===== src/rtl/second_counter.sv =====
`default_nettype none
// ============================================================================
// Module      : second_counter
// Description : Seconds stage of the clock datapath. Divides clk down to a
//               once-per-second tick, counts seconds 0..59, emits a one-cycle
//               ClkSecond pulse per tick and a one-cycle ClkMinute pulse on
//               the counted 59->0 wrap. In edit mode counting freezes and the
//               active-low KeyPlus/KeyMinus keys step the selected digit.
// Revision    : 1.0 - initial release
// ============================================================================
module second_counter #(
  parameter int TICK_DIV = 50_000_000
) (
  input  logic       clk,
  input  logic       reset,
  input  logic       EditMode,
  input  logic [2:0] EditPos,
  input  logic [1:0] screen,
  input  logic       KeyPlus,
  input  logic       KeyMinus,
  output logic [5:0] seconds,
  output logic       ClkSecond,
  output logic       ClkMinute
);

  // Prescaler is at least one bit wide so TICK_DIV=1 still builds; with a
  // terminal count of 0 it then ticks on every edge.
  localparam int              C_PRESCALE_W = (TICK_DIV > 1) ? $clog2(TICK_DIV) : 1;
  localparam logic [C_PRESCALE_W-1:0] C_LAST  = C_PRESCALE_W'(TICK_DIV - 1);
  localparam logic [C_PRESCALE_W-1:0] C_ONE   = C_PRESCALE_W'(1);

  logic [C_PRESCALE_W-1:0] r_prescale;
  logic                    r_plus_q;
  logic                    r_minus_q;

  logic [5:0] w_ones;
  logic       w_plus_press;
  logic       w_minus_press;
  logic       w_edit_en;
  logic       w_step;
  logic [5:0] w_edit_val;

  // Key press detection and the digit-wise edited seconds value.
  always_comb begin
    w_ones        = seconds % 6'd10;
    w_plus_press  = r_plus_q  & ~KeyPlus;
    w_minus_press = r_minus_q & ~KeyMinus;
    w_edit_en     = EditMode & (screen == 2'd0) & (EditPos <= 3'd1);
    // Simultaneous presses cancel out; a lone press produces one step.
    w_step        = w_edit_en & (w_plus_press ^ w_minus_press);
    w_edit_val    = seconds;
    if (EditPos == 3'd0) begin
      // Ones digit wraps inside its own decade, no carry into tens.
      if (w_plus_press) begin
        w_edit_val = (w_ones == 6'd9) ? seconds - 6'd9 : seconds + 6'd1;
      end else begin
        w_edit_val = (w_ones == 6'd0) ? seconds + 6'd9 : seconds - 6'd1;
      end
    end else begin
      // Tens digit wraps 0..5, ones digit untouched.
      if (w_plus_press) begin
        w_edit_val = (seconds >= 6'd50) ? seconds - 6'd50 : seconds + 6'd10;
      end else begin
        w_edit_val = (seconds < 6'd10) ? seconds + 6'd50 : seconds - 6'd10;
      end
    end
  end

  // Prescaler, seconds count, registered tick pulses, key history and edits.
  always_ff @(posedge clk) begin
    if (reset) begin
      r_prescale <= '0;
      r_plus_q   <= 1'b1;
      r_minus_q  <= 1'b1;
      seconds    <= 6'd0;
      ClkSecond  <= 1'b0;
      ClkMinute  <= 1'b0;
    end else begin
      r_plus_q  <= KeyPlus;
      r_minus_q <= KeyMinus;
      ClkSecond <= 1'b0;
      ClkMinute <= 1'b0;
      if (EditMode) begin
        // Holding the prescaler at zero makes the first tick after leaving
        // edit mode land exactly TICK_DIV edges later.
        r_prescale <= '0;
        if (w_step) begin
          seconds <= w_edit_val;
        end
      end else if (r_prescale == C_LAST) begin
        r_prescale <= '0;
        ClkSecond  <= 1'b1;
        ClkMinute  <= (seconds == 6'd59);
        seconds    <= (seconds == 6'd59) ? 6'd0 : seconds + 6'd1;
      end else begin
        r_prescale <= r_prescale + C_ONE;
      end
    end
  end

endmodule
`default_nettype wire

===== config.mk =====
export PLATFORM = ihp-sg13g2
export DESIGN_NAME = second_counter
export DESIGN_NICKNAME = d
export VERILOG_FILES = /design/src/rtl/second_counter.sv
export SDC_FILE = /design/constraint.sdc
export NUM_CORES = 1
export LEC_CHECK = 0
export BUFFER_PORTS_ARGS = -buffer_cell sg13g2_buf_1
export CAP_MARGIN = 5
export CORE_ASPECT_RATIO = 1.2
export CORE_MARGIN = 20
export CORE_UTILIZATION = 52
export DETAILED_ROUTE_END_ITERATION = 12
export GPL_ROUTABILITY_DRIVEN = 0
export HOLD_SLACK_MARGIN = 0.03
export PLACE_DENSITY = 0.67
export SLEW_MARGIN = 20
export SYNTH_ARGS = -nofsm -noshare
export SYNTH_HDL_FRONTEND = slang
export SYNTH_SLANG_ARGS = --single-unit
export TNS_END_PERCENT = 1

===== constraint.sdc =====
create_clock -name clk -period 3.3 [get_ports clk]
set_clock_uncertainty 0.15 [all_clocks]
set_input_delay 0.33 -clock clk [delete_from_list [all_inputs] [get_ports clk]]
set_output_delay 0.33 -clock clk [all_outputs]
set_load 0.01 [all_outputs]

Word level (Yosys, flattened, before mapping)
Index checks and enable logic that the tools add are counted.
- memories kept: 0
- ROM bits: 0
- input bits: 10
- logic and storage cells: 52
- output and inout port bits: 8
- bits in writable memories: 0
- bits in latches: 0
- register bits: 36
- add/sub/neg operators: 9
- multipliers: 0
- shift operators: 0
- eq/ne operators: 4
- div/mod/pow operators: 1
- reductions and logical operators: 8
- mux-type cells: 12
- bitwise gates (word level): 9
- order comparisons: 3
- operators with widths (cell ; number):
    $mux 6 ; 11
    $add 26x1->26 const B ; 1
    $eq 26x26->1 const B ; 1
    $add 6x4->6 const B ; 2
    $sub 6x4->6 const B ; 2
    $add 6x1->6 const B ; 1
    $add 6x6->6 const B ; 1
    $eq 6x4->1 const B ; 1
    $eq 6x6->1 const B ; 1
    $ge 6x6->1 const B ; 1
    $logic_not 6->1 ; 1
    $lt 6x4->1 const B ; 1
    $mod 6x4->6 const B ; 1
    $reduce_or 3->1 ; 2
    $sub 6x1->6 const B ; 1
    $sub 6x6->6 const B ; 1
    $and 1x1->1 ; 5
    $le 3x1->1 const B ; 1
    $logic_not 3->1 ; 1
    $not 1->1 ; 3
    $logic_not 2->1 ; 1
    $ne 2x1->1 const B ; 1
    $reduce_and 2->1 ; 1
    $reduce_bool 2->1 ; 1
    other kinds (3) ; 3

Logic depth before layout (Yosys ltp)
Gate-level depths: netlist of run 1.
- depth in word-level cells: 7
- gate-level depth with buffers: 8

Least setup slack after synthesis of run 1
No wires, ideal clock.
- path type: register -> register
- start: reg r_prescale[1]
- end: reg r_prescale[23]
- data required time: 3.030 ns
- clock period less this slack: 1.480 ns
- path slack: 1.820 ns
- stages on the path, launching flop included: 8
- library setup time: 0.120 ns
- path buffers: 1
- data arrival time: 1.210 ns
- path through: dfrbpq_1 and4_1 buf_4 nand4_1 nor3_2 nand4_1 xor2_1 nor2_2
- word-level cells in the longest chain between the ends: 2
- elaborated cells between the ends (all ways): 3
- those cells by class: add/sub: 1; eq/ne: 1; reduce/logical: 1
- ends and longest elaborated chain (element ; line ; source):
    start: declaration ; 32 ; logic [C_PRESCALE_W-1:0] r_prescale;
    start signal: assignment ; 96 ; r_prescale <= r_prescale + C_ONE;
    branches (longest 2 deep; another with $add 26x1->26) ; - ;
Several ways; the timed one is not identified.
A chain may end at the register's enable or synchronous reset.

Final worst setup path of run 1
- start: reg r_prescale[13]
- end: reg r_prescale[25]
Same word-level chain as after synthesis.

==> run metrics, run 1 <==
status finished clean; Fin Hold WS 0.1481 ns; type of the worst setup path flip-flop to flip-flop; latest clock arrival within the worst-skew pair 0.22 ns; root cell of the clock tree sg13g2_buf_4; Syn-to-layout area delta 11.79%; Final Slew Violations 0; endpoint kind of the worst setup timing path flip-flop; combinational family with the most area after synthesis simple AND/OR/NAND/NOR gates; leading cell types in the layout, fill and taps excluded sg13g2_buf_1, sg13g2_nor2_1, sg13g2_dfrbpq_1, sg13g2_tiehi, sg13g2_o21ai_1; number of DRC markers after the initial detailed-route iteration 206; port buffer count 17; highest-delay cell along the critical path sg13g2_nor4_1; detailed-routing iteration count for the pre-antenna-repair pass 4; Pwr Density 157.1 nW/um^2; pin count of the biggest net entering global routing 9; number of standard cells after synthesis 349; static leakage 231.9 nW; simple-gate area share of the yosys netlist 31.77%; fraction of synthesized cell area in xor and xnor cells 9.705%; maximum clock path buffer count 2; DIE AREA 18510 um^2; dominant cell type by count on the critical path sg13g2_buf_1; number of maximum-capacitance constraint violations 0; Req. time, crit path 3.25 ns; IO Count 18; Power, Total 0.8404 mW; worst-path fanout max 7; share of the clock period used by the worst path after layout 56.41%; transition time at the pin with the least slew margin 0.3585 ns; hold-fix buffers at CTS 0; first-pass GRT wire length 14.85 mm; predominant post-synthesis flop cell sg13g2_dfrbpq_1; max frequency 0.5372 GHz; CTS H-tree depth 3; all-layer global routing usage 6.978%; summed negative setup slack over all endpoints 0 ns; final std cell area, no fill 5351 um^2; Final HPWL DP 7.156 mm; post-route DRC violation count 0; largest cells by area after synthesis sg13g2_dfrbpq_1, sg13g2_nor2_1, sg13g2_xor2_1; final hold violation count 0; die boundary width 127.6 um; final number of setup-violating endpoints 0; most frequent standard cell in the layout excluding fill and tap cells sg13g2_buf_1; Wirelength per Cell 21.17 um; slowest stage delay, CP 0.28 ns; antenna cell count 0; mux contribution to synthesized area 0%; share of cells above drive strength 1 2.857%; portion of the post-synthesis area used by sequential elements 36.85%; worst path cell trace nand4_1 > nor4_1 > nand3_1 > nand2b_1 > buf_1 > buf_1 > buf_1 > nor2_1; residual overflow from global routing 0; non-filler instance count after layout 420; Most Crowded Layer GR Metal2; vias after detailed routing 2549; clock tree from TritonCTS built; NumNets Final 428; vias in the first global route 2473; GR Metal3 Demand/Resource 8.908%; DRT antenna net count 0; area of the placeable core 8916 um^2; clock transition time at the flip-flop clock pins of the worst setup and hold paths 0.04 ns; share of the synthesized area in the top cell type 36.85%; total length of routed wires 8.891 mm; largest area contributor in the synthesized netlist sg13g2_dfrbpq_1; launching element type of the critical path flip-flop; Metal4 usage 0%; synthesized area divided by synthesized cell count 13.71 um^2; Slew headroom 85.70%; DP Area 5198 um^2; total clock buffers created by CTS 9; Metal2 layer usage reported by global route 20.25%; FF+latch count, synth 36; crit path time final 1.861 ns; min-delay worst type input port to flip-flop; cell area after synthesis 4786 um^2; Syn. warnings 1; data arrival time of the critical path 1.81 ns; largest voltage drop on the vdd net 0.001382 V; Inst Count DP 407; post-cts gate resize count 0; antenna violations before repair 0; fraction of the mapped netlist area in compound gates 16.11%; starting utilization of the core area 53.68%; max-fanout violation count 0; die height 145.1 um; total number of tap cells 0; number of setup buffers added after CTS 0; CTS Sinks 36; row cnt 27; RSZ-0062 raised after global routing false; synth unique cells 30; Avg Vias per Cell 6.069
-- state kept, by name, summed over array words and instances (netlist names) --
register and cells:
ClkMinute 1, ClkSecond 1, r_plus_q 1, r_minus_q 1
seconds 6, r_prescale 26
-- cells in the mapped netlist, types with 5 or more instances --
master and number:
sg13g2_nand2_1 24, sg13g2_buf_1 23, sg13g2_nand4_1 7, sg13g2_or2_1 6
sg13g2_nor2b_1 9, sg13g2_nor3_1 11, sg13g2_and3_1 5, sg13g2_and2_1 6
sg13g2_nor4_1 9, sg13g2_a22oi_1 7, sg13g2_o21ai_1 28, sg13g2_xor2_1 18
sg13g2_xnor2_1 14, sg13g2_dfrbpq_1 36, sg13g2_and4_1 5, sg13g2_nand3b_1 6
sg13g2_nand3_1 21, sg13g2_a221oi_1 10, sg13g2_a21oi_1 27, sg13g2_inv_1 11
sg13g2_nor2_1 45, sg13g2_nand2b_1 6
-- through the flow --
stage               util [%]  worst slack, ns
floorplan                  -            1.820
global placement       58.30            1.498
detailed placement     58.30            1.410
CTS                    60.01            1.402
global route           60.01            1.233
finish                 60.01            1.439
-- layout make-up --
type                            instances  area, um^2
Tie cell                               36       261.3
Clock inverter                          4       21.77
Timing Repair Buffer                   49       357.4
Clock buffer                            9       130.6
Sequential cell                        36        1764
Fill cell                             526        3565
Multi-Input combinational cell        275        2756
Inverter                               11       59.88
-- power breakdown --
group | total [mW] | internal (mW) | switching (mW)
Sequential | 0.592 | 0.591 | 0.00165
Combinational | 0.0472 | 0.0157 | 0.0315
Clock | 0.201 | 0.103 | 0.0974
-- worst max-delay path: cells and delay by family, from the launching register on --
kind                   cells  cell delay (ns)
DFF                        1             0.21
and+or+nand+nor            5             0.91
buffers and inverters      3             0.47
-- path summary, 6_finish.rpt --
path | depth (start not counted) | end | slack, ns | startpoint
worst min-delay path | 2 | r_minus_q | 0.15 | KeyMinus
worst min register to register | 1 | r_prescale[0] | 0.17 | r_prescale[0]
worst max register to register | 8 | r_prescale[25] | 1.44 | r_prescale[13]
worst max-delay path | 8 | r_prescale[25] | 1.44 | r_prescale[13]
-- routing by layer --
metal / vias to the layer above / routed length [um]
Metal1: 1357 / -
Metal3: 91 / 3183
Metal2: 1101 / 5116
Metal5: - / 0
Metal4: 0 / 591
-- cells by family (layout without fill, tap and decap cells) --
logic type | count (synthesis) | count (layout)
AOI/OAI and AO/OA | 76 | 76
xor gates and xnor gates | 32 | 32
buffers and inverters | 37 | 73
DFF | 36 | 36
other | 1 | 36
and+or+nand+nor | 167 | 167
No activity file was read; power rests on OpenSTA's default activity.
==> inputs of run 2 (changes only) <==
- clock period: 3.3 -> 1.8 ns (I/O delays scaled with it)
==> run 2 against run 1 <==
  * Flip-flop and latch count stayed put
  * Register-to-register slack worse by 1.2 ns
  * Wire length is 5.5% higher
  * Count of clock-buffer cells in the layout stayed put
  * Via count is 6.5% higher
  * Design area is 3.0% higher
  * Sequential power is 84% higher
  * Critical path depth is 1 higher
==> run metrics, run 2 (synthesis gave the netlist of run 1 again) <==
status finished clean; flip-flop count of the largest register after layout 26 (unchanged); DRT antenna net count 0 (unchanged); cell-internal power 1.307 mW (+84%); residual overflow from global routing 0 (unchanged); Final HPWL DP 7.565 mm (+5.7%); Final Slew Violations 0 (unchanged); Syn-to-layout area delta 15.16%; Power, Total 1.551 mW (+85%); share of the clock period used by the worst path after layout 93.87%; switching share of total power 15.73% (+0.20 points); largest registers ranked by flip-flop count r_prescale (26), seconds (6); vias in the first global route 2576 (+4.2%); CTS H-tree depth 3 (unchanged); number of setup buffers added after CTS 0 (unchanged); final hold violation count 0 (unchanged); endpoint kind of the worst setup timing path flip-flop; vias after detailed routing 2714 (+6.5%); RSZ-0062 raised after global routing false; post-route DRC violation count 0 (unchanged); largest voltage drop on the vdd net 0.003363 V (+140%); fraction of power consumed by combinational cells 6.1% (+0.5 points); Req. time, crit path 1.74 ns (-1.51 ns); sequential group share of total power 70.0% (-0.5 points); row cnt 27 (unchanged); antenna violations before repair 0 (unchanged); share of cells above drive strength 1 3.226% (+0.37 points); type of the worst setup path input port to flip-flop; leading cell types in the layout, fill and taps excluded sg13g2_buf_1, sg13g2_nor2_1, sg13g2_dfrbpq_1, sg13g2_tiehi, sg13g2_o21ai_1; die height 145.1 um (unchanged); pin count of the biggest net entering global routing 9 (unchanged); die boundary width 127.6 um (unchanged); transition time at the pin with the least slew margin 0.2793 ns (-0.07915 ns); NumNets Final 442 (+3.3%); summed negative setup slack over all endpoints 0 ns (unchanged); max frequency 0.5919 GHz; latest clock arrival within the worst-skew pair 0.22 ns (about the same); port buffer count 17 (unchanged); register name with the most flops r_prescale; Slew headroom 88.86% (+3.2 points); first-pass GRT wire length 15.36 mm (+3.4%); data arrival time of the critical path 1.63 ns (-0.18 ns); all-layer global routing usage 7.323% (+0.35 points); worst-path fanout max 8 (+1); Pwr Density 281.4 nW/um^2 (+79%); launching element type of the critical path input port; Wirelength per Cell 21.62 um (+2.1%); min-delay worst type input port to flip-flop; maximum clock path buffer count 2 (unchanged); clock tree from TritonCTS built; total clock buffers created by CTS 9 (unchanged); DIE AREA 18510 um^2 (unchanged); final number of setup-violating endpoints 0 (unchanged); area of the placeable core 8916 um^2 (unchanged); total length of routed wires 9.383 mm (+5.5%); antenna cell count 0 (unchanged); number of maximum-capacitance constraint violations 0 (unchanged); CTS Sinks 36 (unchanged); detailed-routing iteration count for the pre-antenna-repair pass 4 (unchanged); Avg Vias per Cell 6.253 (+3.0%); most frequent standard cell in the layout excluding fill and tap cells sg13g2_buf_1; static leakage 227.6 nW (-1.8%); IO Count 18 (unchanged); post-cts gate resize count 0 (unchanged); max-fanout violation count 0 (unchanged); clock transition time at the flip-flop clock pins of the worst setup and hold paths 0.04 ns (about the same); starting utilization of the core area 53.68% (unchanged); Clock power frac 23.9% (about the same); crit path time final 1.690 ns; root cell of the clock tree sg13g2_buf_4; Psw 0.2440 mW (+87%); total number of tap cells 0 (unchanged); number of DRC markers after the initial detailed-route iteration 161 (-22%)
-- run 2: cell types whose count changed in the layout (fill, tap and decap cells not counted) --
cell | previous run | this run
sg13g2_dlygate4sd3_1 | 0 | 4
sg13g2_buf_8 | 0 | 1
sg13g2_buf_1 | 48 | 56
sg13g2_buf_4 | 9 | 10
-- run 2: metrics by stage --
stage | cells | utilization [%] | hold WS (ns) | instance area [um^2] | setup WS (ns)
after detailed placement | 417 | 59.38 | 0.1551 | 5294 | 0.2287
after CTS | 434 | 61.82 | 0.1187 | 5512 | 0.1420
after floorplan | 384 | - | 0.1309 | 5040 | 0.3200
final | 434 | 61.82 | 0.1437 | 5512 | 0.1104
after global placement | 417 | 59.38 | 0.1435 | 5294 | 0.2294
after global routing | 434 | 61.82 | 0.1162 | 5512 | 0.03467
-- run 2: routing by layer --
layer	track usage [%]	vias to the layer above	wire [um]
Metal5	0	-	0
Metal4	0.4709	0	967
Metal3	9.123	130	3264
Metal2	21.07	1190	5151
Metal1	-	1394	-
-- run 2: what timing repair did --
action / 4_1_cts / 5_1_grt
hold buffers: 4 / 0
endpoints found under the hold margin: 2 / 0
setup endpoints to repair: 0 / 0
-- run 2: final timing paths --
check,startpoint,end,slack [ns],cells after the start
max,KeyPlus,seconds[4],0.11,9
min,EditMode,seconds[5],0.14,4
max reg2reg,r_prescale[14],seconds[5],0.23,6
min reg2reg,r_prescale[0],r_prescale[0],0.17,1
-- run 2: power groups by stage --
stage	clock network, mW	registers [mW]	logic (mW)
6_report	0.370	1.09	0.0950
2_1_floorplan	0	1.10	0.0618
3_5_place_dp	0	1.10	0.0876
3_3_place_gp	0	1.10	0.0869
5_1_grt	0.419	1.09	0.105
4_1_cts	0.388	1.09	0.0931
-- run 2: worst max-delay path, cell delays in order --
cell and delay (ns):
sg13g2_dlygate4sd3_1 0.36, sg13g2_buf_1 0.08, sg13g2_nand2b_1 0.21, sg13g2_buf_1 0.20
sg13g2_nor3_1 0.13, sg13g2_a21oi_1 0.06, sg13g2_a21o_1 0.14, sg13g2_a221oi_1 0.17
sg13g2_a221oi_1 0.11
-- run 2: final cells by class --
| type | instances | area, um^2 |
|---|---|---|
| inverter | 11 | 59.88 |
| sequential | 36 | 1764 |
| clock inverter | 4 | 21.77 |
| tie | 36 | 261.3 |
| multi-input combinational | 275 | 2756 |
| timing repair buffer | 63 | 518.9 |
| clock buffer | 9 | 130.6 |
| fill | 500 | 3404 |
==> inputs of run 3 (changes only) <==
- CELL_PAD_IN_SITES_DETAIL_PLACEMENT: not set -> 1
- CELL_PAD_IN_SITES_GLOBAL_PLACEMENT: not set -> 1
- CORE_UTILIZATION: 52 -> 48
- PLACE_DENSITY: 0.67 -> 0.78
==> run 3 against run 2 <==
  * Non-clock buffer count is the same
  * Largest power group unchanged
  * Critical path type unchanged
  * Largest cell class unchanged
  * Sequential power barely moved
  * Worst hold slack lost 0.031 ns
  * Setup slack improved by 0.026 ns
  * Total power grew 1.0%
  * Flip-flop and latch count is the same
  * Die area grew 5.8%
  * Count of clock-buffer cells in the layout unchanged
  * Highest routed layer unchanged
==> run metrics, run 3 (synthesis gave the netlist of run 1 again) <==
number of cells on the worst hold path 3 (-1); antenna violations before repair 0 (unchanged); first-pass GRT wire length 18.30 mm (+19%); Final HPWL DP 9.100 mm (+20%); status finished clean; all-layer global routing usage 8.178% (+0.86 points); clock tree from TritonCTS built; residual overflow from global routing 0 (unchanged); worst-path fanout max 7 (-1); min-delay worst type input port to flip-flop; final hold violation count 0 (unchanged); share of cells above drive strength 1 5.300% (+2.1 points); vias after detailed routing 2761 (+1.7%); data arrival time of the critical path 1.60 ns (-0.03 ns); summed negative setup slack over all endpoints 0 ns (unchanged); crit path time final 1.664 ns (-0.02567 ns); total length of routed wires 11.44 mm (+22%); post-route DRC violation count 0 (unchanged); die height 149.4 um (+3.0%); minimum setup slack among reg-to-reg paths 0.19 ns (-0.04 ns); reg-to-reg critical path startpoint r_prescale[9]; max-fanout violation count 0 (unchanged); Syn-to-layout area delta 15.43%; clock transition time at the flip-flop clock pins of the worst setup and hold paths 0.04 ns (about the same); area of the placeable core 9602 um^2 (+7.7%); number of DRC markers after the initial detailed-route iteration 207 (+29%); register name with the most flops r_prescale; Crit Reg-Reg Endpoint seconds[5]; maximum clock path buffer count 2 (unchanged); type of the worst setup path input port to flip-flop; hold path start reset; Slew headroom 88.34% (-0.52 points); DIE AREA 19590 um^2 (+5.8%); share of the clock period used by the worst path after layout 92.44% (-1.4 points); largest voltage drop on the vdd net 0.002156 V (-36%); transition time at the pin with the least slew margin 0.2924 ns (+0.01308 ns); RSZ-0062 raised after global routing false; detailed-routing iteration count for the pre-antenna-repair pass 4 (unchanged); Final Slew Violations 0 (unchanged); number of maximum-capacitance constraint violations 0 (unchanged); total clock buffers created by CTS 9 (unchanged); endpoint kind of the worst setup timing path flip-flop; port buffer count 17 (unchanged); pin count of the biggest net entering global routing 9 (unchanged); Req. time, crit path 1.73 ns (about the same); starting utilization of the core area 49.85% (-3.8 points); DRT antenna net count 0 (unchanged); root cell of the clock tree sg13g2_buf_4; die boundary width 131.2 um (+2.8%); largest registers ranked by flip-flop count r_prescale (26), seconds (6); launching element type of the critical path input port; Avg Vias per Cell 6.362 (+1.7%); static leakage 227.4 nW (-0.12%); most frequent standard cell in the layout excluding fill and tap cells sg13g2_buf_1; total number of tap cells 0 (unchanged); row cnt 28 (+3.7%); Pwr Density 283.6 nW/um^2 (+0.80%); leading cell types in the layout, fill and taps excluded sg13g2_buf_1, sg13g2_nor2_1, sg13g2_dfrbpq_1, sg13g2_tiehi, sg13g2_o21ai_1; antenna cell count 0 (unchanged); CTS H-tree depth 3 (unchanged); Worst Setup Slack, final 0.1361 ns (+0.02567 ns); CTS Sinks 36 (unchanged); vias in the first global route 2817 (+9.4%); Hold Path End seconds[1]; latest clock arrival within the worst-skew pair 0.22 ns (about the same); max frequency 0.6010 GHz (+1.5%); worst reg2reg path depth 6 (unchanged); NumNets Final 442 (unchanged); final number of setup-violating endpoints 0 (unchanged); flip-flop count of the largest register after layout 26 (unchanged); Post-Place Worst Slack 0.01101 ns (-0.2177 ns); IO Count 18 (unchanged); Wirelength per Cell 26.35 um (+22%)
-- run 3: cell types whose count changed in the layout (fill, tap and decap cells not counted) --
| cell | change |
|---|---|
| sg13g2_dlygate4sd3_1 | -2 |
| sg13g2_buf_2 | +6 |
| sg13g2_buf_1 | -4 |
| sg13g2_nor4_2 | +1 |
| sg13g2_nand2b_1 | -1 |
| sg13g2_nor4_1 | -1 |
| sg13g2_nand2b_2 | +1 |
| sg13g2_nor2b_2 | +1 |
| sg13g2_nor2b_1 | -1 |
-- run 3: worst max path at each step --
| stage | startpoint | end | cells after the start | slack [ns] |
|---|---|---|---|---|
| 4_1_cts | r_prescale[14] | r_prescale[20] | 6 | 0.01 |
| 5_1_grt | r_prescale[9] | seconds[2] | 7 | 0.03 |
| 3_5_place_dp | r_prescale[14] | r_prescale[20] | 6 | 0.01 |
| 3_3_place_gp | r_prescale[14] | r_prescale[22] | 6 | 0.14 |
| 2_1_floorplan | r_prescale[1] | r_prescale[23] | 7 | 0.32 |
| 6_report | KeyPlus | seconds[5] | 8 | 0.14 |
-- run 3: report_power, final --
| part | internal (mW) | switching (mW) | total [mW] |
|---|---|---|---|
| combinational | 0.0362 | 0.0662 | 0.103 |
| clock | 0.190 | 0.188 | 0.378 |
| sequential | 1.08 | 0.00390 | 1.09 |
-- run 3: repair_timing --
action	in CTS	in global routing
setup buffers	0	1
endpoints found under the hold margin	2	0
hold buffers	2	0
endpoints found under the setup margin	0	23
gates resized for setup	0	3
-- run 3: metrics by stage --
stage / hold WS [ns] / std cells / instance area (um^2) / power [mW] / utilization, %
2_1_floorplan: 0.1309 / 384 / 5040 / 1.159 / -
3_3_place_gp: 0.1471 / 418 / 5313 / 1.194 / 55.33
3_5_place_dp: 0.1758 / 418 / 5313 / 1.195 / 55.33
4_1_cts: 0.1085 / 433 / 5498 / 1.574 / 57.26
5_1_grt: 0.1139 / 434 / 5525 / 1.617 / 57.54
6_report: 0.1125 / 434 / 5525 / 1.567 / 57.54
-- run 3: metal layers --
layer,wire length [um],GRT usage (%),vias up
Metal1,-,-,1393
Metal2,6938,24.80,1282
Metal3,4006,9.982,86
Metal4,492,0.1478,0
Metal5,0,0,-
-- run 3: area by class of cell --
type | instances | area [um^2]
Inverter | 11 | 59.88
Fill cell | 708 | 4077
Multi-Input combinational cell | 275 | 2776
Clock buffer | 9 | 130.6
Clock inverter | 4 | 21.77
Sequential cell | 36 | 1764
Timing Repair Buffer | 63 | 511.7
Tie cell | 36 | 261.3
-- run 3: worst max-delay path: stages --
cell	delay [ns]
sg13g2_dlygate4sd3_1	0.36
sg13g2_buf_1	0.09
sg13g2_nand2b_2	0.19
sg13g2_xnor2_1	0.11
sg13g2_nand3_1	0.23
sg13g2_and2_1	0.21
sg13g2_a221oi_1	0.13
sg13g2_a221oi_1	0.11
